**config.mk**
```make
export PLATFORM = asap7
export DESIGN_NAME = pim_instr_dispatcher_flat
export DESIGN_NICKNAME = d
export VERILOG_FILES = /design/src/rtl/pim_pkg.sv /design/src/rtl/pim_instr_dispatcher_if.sv /design/src/rtl/pim_instr_fifo.sv /design/src/rtl/pim_instr_dispatcher.sv /design/src/flat_wrapper.sv
export SDC_FILE = /design/constraint.sdc
export NUM_CORES = 1
export LEC_CHECK = 0
export ABC_AREA = 1
export BUFFER_PORTS_ARGS = -buffer_cell BUFx3_ASAP7_75t_R
export CORE_MARGIN = 1
export CORE_UTILIZATION = 33
export CORNER = WC
export DETAILED_ROUTE_END_ITERATION = 7
export SETUP_SLACK_MARGIN = 5.0
export SLEW_MARGIN = 20
export SYNTH_ARGS = -nofsm -noshare
export SYNTH_HDL_FRONTEND = slang
export SYNTH_HIERARCHICAL = 1
export SYNTH_MINIMUM_KEEP_SIZE = 0
export SYNTH_SLANG_ARGS = --single-unit
export TNS_END_PERCENT = 1
```
**constraint.sdc**
```tcl
# times in ps, capacitances in fF
create_clock -name clk -period 652 [get_ports clk]
set_clock_uncertainty 10 [all_clocks]
set_input_delay 195.6 -clock clk [delete_from_list [all_inputs] [get_ports clk]]
set_output_delay 195.6 -clock clk [all_outputs]
set_load 5 [all_outputs]
```
**src/rtl/pim_pkg.sv**
```systemverilog
// Shared definitions for the PIM instruction dispatcher: instruction layout,
// class encodings, FSM state type and instruction builders.
package pim_pkg;

    localparam int INSTR_W   = 45;
    localparam int ADDR_W    = 10;
    localparam int DATA_W    = 32;
    localparam int OP_W      = 2;
    localparam int CLASS_W   = 3;
    localparam int CLASS_MSB = 44;
    localparam int CLASS_LSB = 42;
    localparam int ALU_BIT   = 44;
    localparam int ALU_PAD_W = 12;

    localparam logic [CLASS_W-1:0] CLASS_READ  = 3'b000;
    localparam logic [CLASS_W-1:0] CLASS_WRITE = 3'b001;

    typedef enum logic [1:0] {
        ST_IDLE  = 2'd0,
        ST_ISSUE = 2'd1,
        ST_WAIT  = 2'd2,
        ST_DONE  = 2'd3
    } state_t;

    function automatic logic [INSTR_W-1:0] make_mem(input logic [CLASS_W-1:0] cls,
                                                    input logic [ADDR_W-1:0]  addr,
                                                    input logic [DATA_W-1:0]  data);
        return {cls, addr, data};
    endfunction

    function automatic logic [INSTR_W-1:0] make_alu(input logic [OP_W-1:0]   op,
                                                    input logic [ADDR_W-1:0] src1,
                                                    input logic [ADDR_W-1:0] src2,
                                                    input logic [ADDR_W-1:0] dst);
        return {1'b1, op, src1, src2, dst, {ALU_PAD_W{1'b0}}};
    endfunction

endpackage

```
**src/rtl/pim_instr_dispatcher_if.sv**
```systemverilog
// Host-side and control-unit-side signals of the dispatcher; the dispatcher
// connects through the slave modport, the driver of the block uses master.
interface pim_instr_dispatcher_if;
    import pim_pkg::*;

    logic               in_valid;
    logic [INSTR_W-1:0] in_instr;
    logic               in_ready;
    logic [INSTR_W-1:0] instruction;
    logic               operation_enable;
    logic               cu_ready;
    logic               busy;
    logic               done;
    logic               timeout_err;

    modport slave (
        input  in_valid, in_instr, cu_ready,
        output in_ready, instruction, operation_enable, busy, done, timeout_err
    );

    modport master (
        output in_valid, in_instr, cu_ready,
        input  in_ready, instruction, operation_enable, busy, done, timeout_err
    );

endinterface

```
**src/rtl/pim_instr_fifo.sv**
```systemverilog
// Synchronous instruction queue of DEPTH entries with occupancy count; exposes
// both the head and the entry behind it so the dispatcher can chain issues.
module pim_instr_fifo
    import pim_pkg::*;
#(
    parameter int DEPTH = 4,
    localparam int AW    = $clog2(DEPTH),
    localparam int CNT_W = $clog2(DEPTH) + 1
) (
    input  logic               clk,
    input  logic               rst,
    input  logic               push,
    input  logic [INSTR_W-1:0] push_data,
    input  logic               pop,
    output logic [INSTR_W-1:0] head,
    output logic [INSTR_W-1:0] next_head,
    output logic [CNT_W-1:0]   count
);

    logic [INSTR_W-1:0] mem [DEPTH];
    logic [AW-1:0]      wr_ptr;
    logic [AW-1:0]      rd_ptr;
    logic               do_push;
    logic               do_pop;

    // Guards keep the queue consistent even if a caller misbehaves.
    assign do_push = push && (count < CNT_W'(DEPTH));
    assign do_pop  = pop && (count != '0);

    always_ff @(posedge clk) begin
        if (do_push) begin
            mem[wr_ptr] <= push_data;
        end
    end

    always_ff @(posedge clk or negedge rst) begin
        if (!rst) begin
            wr_ptr <= '0;
            rd_ptr <= '0;
            count  <= '0;
        end else begin
            if (do_push) begin
                wr_ptr <= wr_ptr + AW'(1);
            end
            if (do_pop) begin
                rd_ptr <= rd_ptr + AW'(1);
            end
            case ({do_push, do_pop})
                2'b10:   count <= count + CNT_W'(1);
                2'b01:   count <= count - CNT_W'(1);
                default: count <= count;
            endcase
        end
    end

    assign head      = mem[rd_ptr];
    assign next_head = mem[rd_ptr + AW'(1)];

endmodule

```
**src/rtl/pim_instr_dispatcher.sv**
```systemverilog
// Queues host instructions and issues them one at a time to the PIM control
// unit. Optional WAIT timeout is built when PIM_DISPATCH_TIMEOUT_EN is defined.
module pim_instr_dispatcher
    import pim_pkg::*;
#(
    parameter int DEPTH          = 4,
    parameter int EN_CYCLES      = 2,
    parameter int TIMEOUT_CYCLES = 64
) (
    input  logic                   clk,
    input  logic                   rst,
    pim_instr_dispatcher_if.slave  bus
);

    localparam int CNT_W = $clog2(DEPTH) + 1;
    localparam int EN_W  = (EN_CYCLES > 1) ? $clog2(EN_CYCLES) : 1;
    localparam logic [EN_W-1:0] EN_LAST = EN_W'(EN_CYCLES - 1);

    // Elaborates only for an illegal configuration; nothing inside drives logic.
    if (DEPTH < 2 || (DEPTH & (DEPTH - 1)) != 0 || EN_CYCLES < 1 || TIMEOUT_CYCLES < 1) begin : g_param_illegal
    end

    state_t             state;
    state_t             state_nx;
    logic [EN_W-1:0]    en_cnt;
    logic               cu_prev;
    logic               cu_rise;
    logic               timed_out;
    logic               push;
    logic               pop;
    logic               load_head;
    logic               load_next;
    logic [INSTR_W-1:0] instr_q;
    logic [INSTR_W-1:0] head;
    logic [INSTR_W-1:0] next_head;
    logic [CNT_W-1:0]   count;

    assign bus.in_ready = (count < CNT_W'(DEPTH));
    assign push         = bus.in_valid && bus.in_ready;

    pim_instr_fifo #(.DEPTH(DEPTH)) u_fifo (
        .clk       (clk),
        .rst       (rst),
        .push      (push),
        .push_data (bus.in_instr),
        .pop       (pop),
        .head      (head),
        .next_head (next_head),
        .count     (count)
    );

    assign cu_rise = bus.cu_ready && !cu_prev;

    always_comb begin
        state_nx  = state;
        pop       = 1'b0;
        load_head = 1'b0;
        load_next = 1'b0;
        case (state)
            ST_IDLE: begin
                if (count != '0) begin
                    state_nx  = ST_ISSUE;
                    load_head = 1'b1;
                end
            end
            ST_ISSUE: begin
                if (en_cnt == EN_LAST) begin
                    state_nx = ST_WAIT;
                end
            end
            ST_WAIT: begin
                if (cu_rise) begin
                    state_nx = ST_DONE;
                end else if (timed_out) begin
                    // Dropped instruction leaves exactly like a completed one, minus done.
                    pop = 1'b1;
                    if (count > CNT_W'(1)) begin
                        state_nx  = ST_ISSUE;
                        load_next = 1'b1;
                    end else begin
                        state_nx = ST_IDLE;
                    end
                end
            end
            ST_DONE: begin
                pop = 1'b1;
                if (count > CNT_W'(1)) begin
                    state_nx  = ST_ISSUE;
                    load_next = 1'b1;
                end else begin
                    state_nx = ST_IDLE;
                end
            end
            default: state_nx = ST_IDLE;
        endcase
    end

    always_ff @(posedge clk or negedge rst) begin
        if (!rst) begin
            state   <= ST_IDLE;
            en_cnt  <= '0;
            cu_prev <= 1'b0;
            instr_q <= '0;
        end else begin
            state   <= state_nx;
            cu_prev <= bus.cu_ready;
            if (state == ST_ISSUE) begin
                en_cnt <= en_cnt + EN_W'(1);
            end else begin
                en_cnt <= '0;
            end
            // The head being popped is still in the queue, so chained issues take the next slot.
            if (load_head) begin
                instr_q <= head;
            end else if (load_next) begin
                instr_q <= next_head;
            end
        end
    end

`ifdef PIM_DISPATCH_TIMEOUT_EN
    localparam int WT_W = $clog2(TIMEOUT_CYCLES + 1);

    logic [WT_W-1:0] wait_cnt;
    logic            timeout_q;

    always_ff @(posedge clk or negedge rst) begin
        if (!rst) begin
            wait_cnt  <= '0;
            timeout_q <= 1'b0;
        end else begin
            if (state == ST_WAIT) begin
                wait_cnt <= wait_cnt + WT_W'(1);
            end else begin
                wait_cnt <= '0;
            end
            if (timed_out) begin
                timeout_q <= 1'b1;
            end
        end
    end

    assign timed_out       = (state == ST_WAIT) && !cu_rise &&
                             (wait_cnt == WT_W'(TIMEOUT_CYCLES - 1));
    assign bus.timeout_err = timeout_q;
`else
    assign timed_out       = 1'b0;
    assign bus.timeout_err = 1'b0;
`endif

    assign bus.instruction      = instr_q;
    assign bus.operation_enable = (state == ST_ISSUE);
    assign bus.done             = (state == ST_DONE);
    assign bus.busy             = (state != ST_IDLE) || (count != '0);

endmodule

```
**src/flat_wrapper.sv**
```systemverilog
// flat-port wrapper written by rule: the top's interface ports become plain ports
module pim_instr_dispatcher_flat import pim_pkg::*;
#(
    parameter int DEPTH          = 4,
    parameter int EN_CYCLES      = 2,
    parameter int TIMEOUT_CYCLES = 64
)
  (clk, rst, bus_in_valid, bus_in_instr, bus_cu_ready, bus_in_ready, bus_instruction, bus_operation_enable, bus_busy, bus_done, bus_timeout_err);
  pim_instr_dispatcher_if bus_i ();
  input  logic clk;
  input  logic rst;
  input wire logic [$bits(bus_i.in_valid)-1:0] bus_in_valid;
  input wire logic [$bits(bus_i.in_instr)-1:0] bus_in_instr;
  input wire logic [$bits(bus_i.cu_ready)-1:0] bus_cu_ready;
  output wire logic [$bits(bus_i.in_ready)-1:0] bus_in_ready;
  output wire logic [$bits(bus_i.instruction)-1:0] bus_instruction;
  output wire logic [$bits(bus_i.operation_enable)-1:0] bus_operation_enable;
  output wire logic [$bits(bus_i.busy)-1:0] bus_busy;
  output wire logic [$bits(bus_i.done)-1:0] bus_done;
  output wire logic [$bits(bus_i.timeout_err)-1:0] bus_timeout_err;
  assign bus_i.in_valid = bus_in_valid;
  assign bus_i.in_instr = bus_in_instr;
  assign bus_i.cu_ready = bus_cu_ready;
  assign bus_in_ready = bus_i.in_ready;
  assign bus_instruction = bus_i.instruction;
  assign bus_operation_enable = bus_i.operation_enable;
  assign bus_busy = bus_i.busy;
  assign bus_done = bus_i.done;
  assign bus_timeout_err = bus_i.timeout_err;
  pim_instr_dispatcher #(.DEPTH(DEPTH), .EN_CYCLES(EN_CYCLES), .TIMEOUT_CYCLES(TIMEOUT_CYCLES)) u_core (.clk(clk), .rst(rst), .bus(bus_i));
endmodule
```
==> results of run 1 <==
==> area by class of cell <==
class	count	area [um^2]	area share
tie	57	2.49	0.0124
clock buffer	25	6.59	0.0327
clock inverter	3	0.219	0.00108
inverter	63	2.96	0.0147
multi-input combinational	955	98.9	0.490
timing repair buffer	129	11.8	0.0584
sequential	236	73.7	0.365
tap	176	5.13	0.0254
==> synthesized netlist by cell type <==
library cell | n | share of area
BUFx3 | 8 | 0.0037
AND2x2 | 96 | 0.044
NAND2x1 | 272 | 0.13
BUFx4f | 3 | 0.0019
BUFx6f | 30 | 0.023
AND3x1 | 1 | 0.00046
INVx1 | 59 | 0.014
AOI22x1 | 43 | 0.033
NOR2x1 | 8 | 0.0037
TIEHIx1 | 2 | 0.00046
NOR2x2 | 2 | 0.0015
OA21x2 | 46 | 0.025
INVx4 | 1 | 0.00046
DFFHQNx1 | 180 | 0.28
TIELOx1 | 1 | 0.00023
OA22x2 | 45 | 0.035
AOI21x1 | 10 | 0.0062
AND3x2 | 3 | 0.0016
NAND2x2 | 50 | 0.039
DFFASRHQNx1 | 56 | 0.11
AO21x1 | 136 | 0.063
NOR3x1 | 1 | 0.00085
INVx2 | 2 | 0.00062
NAND3x1 | 5 | 0.0042
XOR2x2 | 3 | 0.0025
INVx3 | 1 | 0.00039
OAI21x1 | 186 | 0.11
BUFx12f | 18 | 0.025
BUFx2 | 45 | 0.017
OR3x1 | 48 | 0.022
==> registers in the layout (all words and copies together) (netlist names) <==
name	count
u_core/en_cnt	1
u_core/u_fifo/wr_ptr	2
u_core/cu_prev	1
u_core/u_fifo/count	3
u_core/u_fifo/rd_ptr	2
u_core/state	2
u_core/bus.instruction	45
u_core/u_fifo/mem	180
==> layout by cell type (no fill, tap or decap), types with 2 or more instances in the layout <==
cell type	instances
AOI22x1	43
AO21x1	136
OA21x2	46
AND3x2	3
DFFASRHQNx1	56
NAND2x1	272
BUFx16f	14
NAND3x1	5
AOI21x1	10
BUFx4f	3
BUFx2	14
TIEHIx1	56
OAI21x1	186
BUFx24	2
DFFHQNx1	180
BUFx3	102
BUFx5	7
INVx3	4
AND2x2	96
BUFx8	3
OA22x2	45
NAND2x2	50
NOR2x2	3
INVx2	3
OR3x1	48
BUFx6f	8
NOR2x1	7
INVx1	56
INVx4	3
XOR2x2	3
==> power breakdown <==
part	total [W]	switching (W)	internal [W]
combinational	0.00126	0.000695	0.000564
sequential	0.000788	0.000133	0.000654
clock	0.000288	0.000122	0.000166
total	0.00234	0.000950	0.00138
==> through the flow <==
stage,hold WS (ps),cell area [um^2],cells,util,setup slack (ps)
5_1_grt,58.3,202,1644,0.356,19.3
3_5_place_dp,64.9,195,1614,0.343,68.3
6_report,64.1,202,1644,0.356,37.4
4_1_cts,61.6,202,1643,0.356,10.8
3_3_place_gp,64.1,195,1614,0.343,72.8
2_1_floorplan,62.3,191,1415,-,136
==> layer usage <==
layer  vias to the layer above  GRT usage
M1                        4670          -
M2                        6592      0.164
M3                         415      0.144
M4                          78     0.0175
M5                           0     0.0153
M6                           0          0
M7                           -          0
==> worst min path at each step <==
stage                                  startpoint                            endpoint  slack (ps)
6_report       u_core/u_fifo/mem[1][39]$_DFFE_PP_  u_core/u_fifo/mem[1][39]$_DFFE_PP_          64
5_1_grt                              bus_cu_ready            u_core/cu_prev$_DFF_PN0_          58
4_1_cts                              bus_cu_ready            u_core/cu_prev$_DFF_PN0_          62
3_5_place_dp    u_core/u_fifo/mem[1][3]$_DFFE_PP_   u_core/u_fifo/mem[1][3]$_DFFE_PP_          65
3_3_place_gp    u_core/u_fifo/mem[1][3]$_DFFE_PP_   u_core/u_fifo/mem[1][3]$_DFFE_PP_          64
2_1_floorplan   u_core/u_fifo/mem[1][0]$_DFFE_PP_   u_core/u_fifo/mem[1][0]$_DFFE_PP_          62
==> timing repair <==
action | 4_1_cts | 5_1_grt
endpoints found under the setup margin | 1 | 2
pin swaps | 0 | 0
resized for setup | 2 | 1
setup buffers | 1 | 1
==> logic make-up after synthesis <==
| family | Yosys count |
|---|---|
| AOI/OAI and AO/OA | 466 |
| xor gates and xnor gates | 3 |
| buffers and inverters | 167 |
| DFF | 236 |
| other | 3 |
| and+or+nand+nor | 486 |
==> flow_summary.yaml, run 1 <==
outcome:
  outcome: "complete, no violations"
logic_synthesis:
  yosysSeqAreaShare: 0.390
  post_synth_inst_count: 1361
  synthSimpleGateAreaFrac: 0.244
  synthesized_area_fraction_occupied_by_xor_and_xnor_cells: 0.00255
  synthesis.area_um2: 189
  post_synth_fa_ha_maj_area_fraction: 0
  yosys_warnings: 34
  synth_comb_area_leader: "compound AO/OA/AOI/OAI gates"
  post_synth.cell_area_avg_um2: 0.139
  yosys_register_bits: 236
  synth_cell_type_count: 30
  synth_compound_area_frac: 0.277
timing:
  share_of_the_cycle_needed_by_the_critical_path_after_routing: 0.943
  max_freq_mhz: 1630
  grt_setup_unrepaired: "false"
  final-setup-viol-count: 0
  period_needed_ps: 615
  worst_pin_slew_ps: 230
  timing_max_transition_violations_final: 0
  setup_total_negative_slack_ps: 0
  hold_viol: 0
  maxSlewHeadroom: 0.283
detailed_routing:
  m2_length_mm: 1.65
  m4_wirelength_um: 259
  post_detailed_routing_wire_length_mm: 3.91
  dr.max_layer_used: "M5"
  drt-vias-per-instance: 7.15
  detail_route.drc_violations: 0
  detail_route.first_pass.iterations: 4
  drtAntennaViolNets: 0
  num_vias: 11800
  wl_m3_mm: 1.89
  routed_wl_per_cell_um: 2.38
  drt_iter0_markers: 144
critical_path:
  worstReg2RegEnd: "u_core/bus.instruction[21]$_DFFE_PN0P_"
  worst-path-buf-inv: 3
  cp_data_required_time_ps: 446
  timing.critical_path.depth: 4
  setup.worst_path.end_class: "output pin"
  path_delay_family: "flip-flops"
  crit-reg2reg-launch: "u_core/u_fifo/rd_ptr[1]$_DFFE_PN0P_"
  worstSetupStartpointType: "flop"
  worst_reg_to_reg_path_cell_count: 7
  crit_path_end: "bus_done"
  cp_cell_sequence: "INVx3 > NAND2x2 > INVx2 > BUFx3"
  crit_slowest_cell: "DFFASRHQNx1"
  setup_crit_start: "u_core/state[0]$_DFFE_PN0P_"
  max_fo_critical_path: 6
  slowest_delay_ps: 137
  path_class: "reg -> out"
  timing.critical_path.arrival_ps: 409
  r2r_setup_slack_ps: 121
pwr:
  p_leak_nw: 2120
  ir_drop_mv: 4.61
  power.density_nw_per_um2: 11600
  power_w: 0.00234
floorplan:
  design.die.area_um2: 672
  floorplan.initialDensity: 0.333
  number_of_rows_in_the_core_area: 88
  chipHeight_um: 25.9
  dieWidth_um: 25.9
  ioPinCount: 99
  floorplan.core_area_um2: 567
place:
  hpwl_after_dpl_mm: 2.48
  place.port_buffers: 97
  finalWeightedCongestion: 0.525
clocking:
  cts_tree: "done"
  cts_buffers: 16
  postCtsHoldBufs: 0
  cts.clk_slew.worst_paths_ps: 21
  cts.root.buffer_cell: "BUFx8"
  clock_sink_count: 236
  worst_skew_pair.late_latency_ps: 119
  cts-root-to-sink-buffers: 3
  cts_max_level: 1
final_layout:
  antenna_cells: 0
  layout-drive-gt1-share: 0.279
  nets: 1507
  filler_cell_count: 2618
  synthToLayoutAreaGrowth_pct: 6.78
worst_hold_path:
  timing.hold.worst.class: "reg -> reg"
  hold_path_depth: 1
grt:
  grt_pass1_vias: 11200
  grt.overflow.total: 0
  global_route_wire_length_before_repair_mm: 6.09
  grt.total_usage: 0.0703
  maximum_number_of_pins_on_one_net_before_global_route_repair: 91
job:
  maxCapViolCount: 0
(Power assumes the default switching activity.)
==> inputs of run 2 (changes only) <==
--- a/config.mk
+++ b/config.mk
@@ -7,10 +7,13 @@
 export LEC_CHECK = 0
 export ABC_AREA = 1
 export BUFFER_PORTS_ARGS = -buffer_cell BUFx3_ASAP7_75t_R
+export CELL_PAD_IN_SITES_DETAIL_PLACEMENT = 2
+export CELL_PAD_IN_SITES_GLOBAL_PLACEMENT = 2
 export CORE_MARGIN = 1
 export CORE_UTILIZATION = 33
 export CORNER = WC
 export DETAILED_ROUTE_END_ITERATION = 7
+export PLACE_DENSITY_LB_ADDON = 0.1
 export SETUP_SLACK_MARGIN = 5.0
 export SLEW_MARGIN = 20
 export SYNTH_ARGS = -nofsm -noshare
==> constraint.sdc (replaced) <==
# times in ps, capacitances in fF
create_clock -name clk -period 652 [get_ports clk]
set_clock_uncertainty 10 [all_clocks]
set_input_delay 195.6 -clock clk [delete_from_list [all_inputs] [get_ports clk]]
set_output_delay 195.6 -clock clk [all_outputs]
set_load 10 [all_outputs]
==> run 2 against run 1 <==
Sequential share of layout area is 0.082 points lower; combinational power up 8%; first-iteration DRC count up 3.5%; critical path depth is 1 higher; non-clock buffer count grew 13; total power rose by 3.2%; global-route usage increased by 0.95 points; die area unchanged; cell count up 0.85%; largest cell class unchanged; worst hold slack hardly changed; largest power group unchanged; wire length is 13% higher; register-to-register slack better by 11 ps.
==> flow_summary.yaml, run 2 (synthesis gave the netlist of run 1 again) <==
timing:
  worst_pin_slew_ps: 227
  max_freq_mhz: 1620
  hold_viol: 0
  maxSlewHeadroom: 0.290
  share_of_the_cycle_needed_by_the_critical_path_after_routing: 0.949
  timing_max_transition_violations_final: 0
  final-setup-viol-count: 0
  grt_setup_unrepaired: "false"
  hold-worst-slack_ps: 64.1
  period_needed_ps: 618
  setup_total_negative_slack_ps: 0
detailed_routing:
  dr.max_layer_used: "M5"
  num_vias: 12000
  drt_iter0_markers: 149
  detail_route.drc_violations: 0
  routed_wl_per_cell_um: 2.67
  m4_wirelength_um: 151
  detail_route.first_pass.iterations: 4
  drt-vias-per-instance: 7.23
  m2_length_mm: 2.02
  wl_m3_mm: 2.18
  post_detailed_routing_wire_length_mm: 4.43
  drtAntennaViolNets: 0
final_layout:
  most-common-layout-cells: "272 x NAND2x1, 186 x OAI21x1, 180 x DFFHQNx1, 136 x AO21x1, 107 x BUFx3"
  layout-drive-gt1-share: 0.285
  synthToLayoutAreaGrowth_pct: 7.02
  largest_register: "u_core/u_fifo/mem"
  nets: 1521
  antenna_cells: 0
  area_of_all_sequential_standard_cells_um2: 73.7
  postLayoutCoreUtil: 0.357
  post_layout_nonfiller_instances: 1658
  max_reg_flops: 180
  filler_cell_count: 3169
  multi_input_area_um2: 98.9
  layout_commonest_cell: "NAND2x1"
place:
  place.port_buffers: 97
  post-place-cells: 1624
  hpwl_after_dpl_mm: 2.81
  finalWeightedCongestion: 0.527
pwr:
  comb_power_share: 0.562
  p_sw_frac: 0.432
  power.density_nw_per_um2: 11900
  clock_power_share: 0.111
  cellInternalPower_w: 0.00137
  p_leak_nw: 2130
  power.net_switching_w: 0.00104
  power.sequential.fraction: 0.327
  ir_drop_mv: 3.06
critical_path:
  setup.worst_path.end_class: "output pin"
  max_fo_critical_path: 5
  path_class: "reg -> out"
  cp_data_required_time_ps: 446
  timing.critical_path.arrival_ps: 413
  worstSetupStartpointType: "flop"
clocking:
  cts.clk_slew.worst_paths_ps: 21
  cts_max_level: 1
  cts_buffers: 17
  worst_skew_pair.late_latency_ps: 122
  clock_sink_count: 236
  cts.root.buffer_cell: "BUFx8"
  cts_tree: "done"
  cts-root-to-sink-buffers: 3
grt:
  maximum_number_of_pins_on_one_net_before_global_route_repair: 91
  grt_pass1_vias: 11900
  grt.overflow.total: 0
  global_route_wire_length_before_repair_mm: 6.75
  grt.total_usage: 0.0798
floorplan:
  number_of_rows_in_the_core_area: 88
  dieWidth_um: 25.9
  ioPinCount: 99
  floorplan.initialDensity: 0.333
  chipHeight_um: 25.9
  design.die.area_um2: 672
  floorplan.core_area_um2: 567
job:
  maxCapViolCount: 0
worst_hold_path:
  timing.hold.worst.class: "reg -> reg"
outcome:
  outcome: "complete, no violations"
-- run 2: changes by cell type in the layout (fill, tap and decap cells not counted) --
cell	previous run	this run
INVx3	4	6
BUFx6f	8	9
INVx1	56	57
BUFx24	2	0
BUFx5	7	8
BUFx3	102	107
BUFx2	14	20
-- run 2: final cells by class --
cell class / instances / share of cell area
Inverter: 63 / 0.0146
Tap cell: 176 / 0.0254
Timing Repair Buffer: 142 / 0.0639
Multi-Input combinational cell: 955 / 0.489
Clock buffer: 23 / 0.0283
Sequential cell: 236 / 0.365
Clock inverter: 6 / 0.00202
Tie cell: 57 / 0.0123
-- run 2: metal layers --
metal	global-route usage	vias up
M4	0.0113	87
M1	-	4698
M2	0.195	6926
M7	0	-
M3	0.166	274
M6	0	0
M5	0.0127	0
-- run 2: worst max-delay path: stages, from the launching register on --
cell and delay, ps:
DFFASRHQNx1 92, INVx1 43, NOR2x2 45, NAND2x1 35
OR3x1 30, BUFx3 45
-- run 2: timing repair --
action                                  4_1_cts  5_1_grt
pin swaps                                     0        0
hold buffers                                  0        0
setup buffers                                 2        3
endpoints found under the setup margin        2        1
gates resized for setup                       3        0
-- run 2: through the flow --
stage	total power (W)	area, um^2	setup slack (ps)
after floorplan	0.00199	191	106
after global placement	0.00215	196	73.9
after detailed placement	0.00217	196	74.1
after CTS	0.00244	202	15.3
after global routing	0.00252	202	14.2
final	0.00241	202	33.6
-- run 2: worst paths after layout --
check / startpoint / to / slack, ps / cells after the start
hold / removal: u_core/u_fifo/mem[1][6]$_DFFE_PP_ / u_core/u_fifo/mem[1][6]$_DFFE_PP_ / 64 / 1
setup / recovery: u_core/u_fifo/count[2]$_DFFE_PN0P_ / bus_busy / 34 / 5
setup reg to reg: u_core/u_fifo/count[2]$_DFFE_PN0P_ / u_core/u_fifo/mem[1][15]$_DFFE_PP_ / 133 / 9
min in group asynchronous: rst / u_core/bus.instruction[33]$_DFFE_PN0P_ / 90 / 1
max in group asynchronous: rst / u_core/bus.instruction[7]$_DFFE_PN0P_ / 421 / 2
hold reg to reg: u_core/u_fifo/mem[1][6]$_DFFE_PP_ / u_core/u_fifo/mem[1][6]$_DFFE_PP_ / 64 / 1
-- run 2: power groups by stage --
| stage | Clock, W | Sequential, W | Combinational, W |
|---|---|---|---|
| final | 0.000268 | 0.000788 | 0.00136 |
| after global routing | 0.000287 | 0.000802 | 0.00143 |
| after CTS | 0.000277 | 0.000791 | 0.00137 |
| after detailed placement | 0 | 0.000804 | 0.00136 |
| after global placement | 0 | 0.000802 | 0.00135 |
| after floorplan | 0 | 0.000777 | 0.00121 |
==> inputs of run 3 (changes only) <==
==> constraint.sdc (replaced) <==
# times in ps, capacitances in fF
create_clock -name clk -period 660 [get_ports clk]
set_clock_uncertainty 10 [all_clocks]
set_input_delay 198 -clock clk [delete_from_list [all_inputs] [get_ports clk]]
set_output_delay 198 -clock clk [all_outputs]
set_load 10 [all_outputs]
==> run 3 against run 2 <==
Clock power rose by 13%; largest power group unchanged; sequential cell count did not move; sequential share of layout area fell by 0.17 points; global-route usage barely moved; non-clock buffer count fell by 4; die area did not move; critical path depth fell by 1.
==> flow_summary.yaml, run 3 (synthesis gave the netlist of run 1 again) <==
detailed_routing:
  drtAntennaViolNets: 0
  detail_route.first_pass.iterations: 3
  drt_iter0_markers: 143
  drt-vias-per-instance: 7.21
  routed_wl_per_cell_um: 2.67
  detail_route.drc_violations: 0
  num_vias: 11900
  post_detailed_routing_wire_length_mm: 4.42
timing:
  final-setup-viol-count: 0
  grt_setup_unrepaired: "false"
  period_needed_ps: 628
  max_freq_mhz: 1590
  hold_viol: 0
  maxSlewHeadroom: 0.293
  hold-worst-slack_ps: 64.3
  timing_max_transition_violations_final: 0
  worst_pin_slew_ps: 226
  setup_total_negative_slack_ps: 0
  share_of_the_cycle_needed_by_the_critical_path_after_routing: 0.951
floorplan:
  chipHeight_um: 25.9
  ioPinCount: 99
  floorplan.initialDensity: 0.333
  number_of_rows_in_the_core_area: 88
  floorplan.core_area_um2: 567
  design.die.area_um2: 672
  dieWidth_um: 25.9
clocking:
  cts.root.buffer_cell: "BUFx8"
  cts_max_level: 1
  clock_sink_count: 236
  postCtsHoldBufs: 0
  cts.clk_slew.worst_paths_ps: 23
  cts_tree: "done"
  cts_buffers: 17
  cts-root-to-sink-buffers: 3
  worst_skew_pair.late_latency_ps: 122
place:
  hpwl_after_dpl_mm: 2.77
  placedInstanceArea_um2: 196
  place.port_buffers: 97
  finalWeightedCongestion: 0.522
pwr:
  power.density_nw_per_um2: 11900
  p_leak_nw: 2160
  ir_drop_mv: 4.13
  power_w: 0.00241
final_layout:
  largest_register: "u_core/u_fifo/mem"
  postLayoutCoreUtil: 0.358
  most-common-layout-cells: "272 x NAND2x1, 186 x OAI21x1, 180 x DFFHQNx1, 136 x AO21x1, 109 x BUFx3"
  synthToLayoutAreaGrowth_pct: 7.52
  antenna_cells: 0
  max_reg_flops: 180
  filler_cell_count: 3161
  layout-drive-gt1-share: 0.284
  layout_commonest_cell: "NAND2x1"
  final_design_area_no_fill_um2: 203
  nets: 1517
critical_path:
  crit_slowest_cell: "DFFASRHQNx1"
  max_fo_critical_path: 6
  worstSetupStartpointType: "flop"
  worst-path-buf-inv: 3
  crit-reg2reg-launch: "u_core/u_fifo/rd_ptr[1]$_DFFE_PN0P_"
  worstReg2RegEnd: "u_core/bus.instruction[18]$_DFFE_PN0P_"
  cp_cell_sequence: "INVx3 > NAND2x2 > INVx2 > BUFx4f"
  path_delay_family: "flip-flops"
  setup.worst_path.end_class: "output pin"
  setup_crit_start: "u_core/state[0]$_DFFE_PN0P_"
  timing.critical_path.arrival_ps: 420
  slowest_delay_ps: 137
  worst_reg_to_reg_path_cell_count: 7
  cp_data_required_time_ps: 452
  path_class: "reg -> out"
  r2r_setup_slack_ps: 122
job:
  maxCapViolCount: 0
grt:
  grt.total_usage: 0.0794
  grt.overflow.total: 0
  global_route_wire_length_before_repair_mm: 6.73
  grt_pass1_vias: 12000
  maximum_number_of_pins_on_one_net_before_global_route_repair: 63
outcome:
  outcome: "complete, no violations"
worst_hold_path:
  timing.hold.worst.class: "in -> reg"
  min-delay-start: "bus_cu_ready"
  holdPathEnd: "u_core/cu_prev$_DFF_PN0_"
  hold_path_depth: 1
[run 3: layout make-up]
cell class,count,area [um^2],area share
multi-input combinational,955,98.9,0.487
sequential,236,73.7,0.363
timing repair buffer,138,12.8,0.0628
clock buffer,25,6.82,0.0336
tap,176,5.13,0.0253
inverter,63,2.96,0.0146
tie,57,2.49,0.0123
clock inverter,4,0.408,0.00201
[run 3: routing by layer]
layer / GRT usage / wire [um] / up-vias
M6: 0 / 0 / 0
M3: 0.166 / 2180 / 255
M7: 0 / 0 / -
M4: 0.0117 / 142 / 86
M1: - / - / 4690
M2: 0.193 / 2010 / 6888
M5: 0.0132 / 88 / 0
[run 3: stage by stage]
| step | setup slack, ps | instances |
|---|---|---|
| 2_1_floorplan | 111 | 1415 |
| 3_3_place_gp | 77.2 | 1623 |
| 3_5_place_dp | 73.9 | 1623 |
| 4_1_cts | 22.1 | 1654 |
| 5_1_grt | 12.0 | 1654 |
| 6_report | 32.4 | 1654 |
[run 3: worst max path at each step]
stage	cells past startpoint	slack (ps)	end
final	4	32	bus_done
after global routing	4	12	bus_done
after CTS	4	22	bus_done
after detailed placement	8	74	u_core/u_fifo/mem[3][37]$_DFFE_PP_
after global placement	8	77	u_core/u_fifo/mem[3][38]$_DFFE_PP_
after floorplan	4	111	bus_busy
[run 3: timing repair]
action	CTS	global route
setup buffers	2	0
resized for setup	4	0
endpoints found under the setup margin	2	0
hold endpoints to repair	0	0
[run 3: where the power goes]
group / internal [W] / switching [W]
clock network: 0.000174 / 0.000128
logic: 0.000558 / 0.000773
registers: 0.000646 / 0.000131
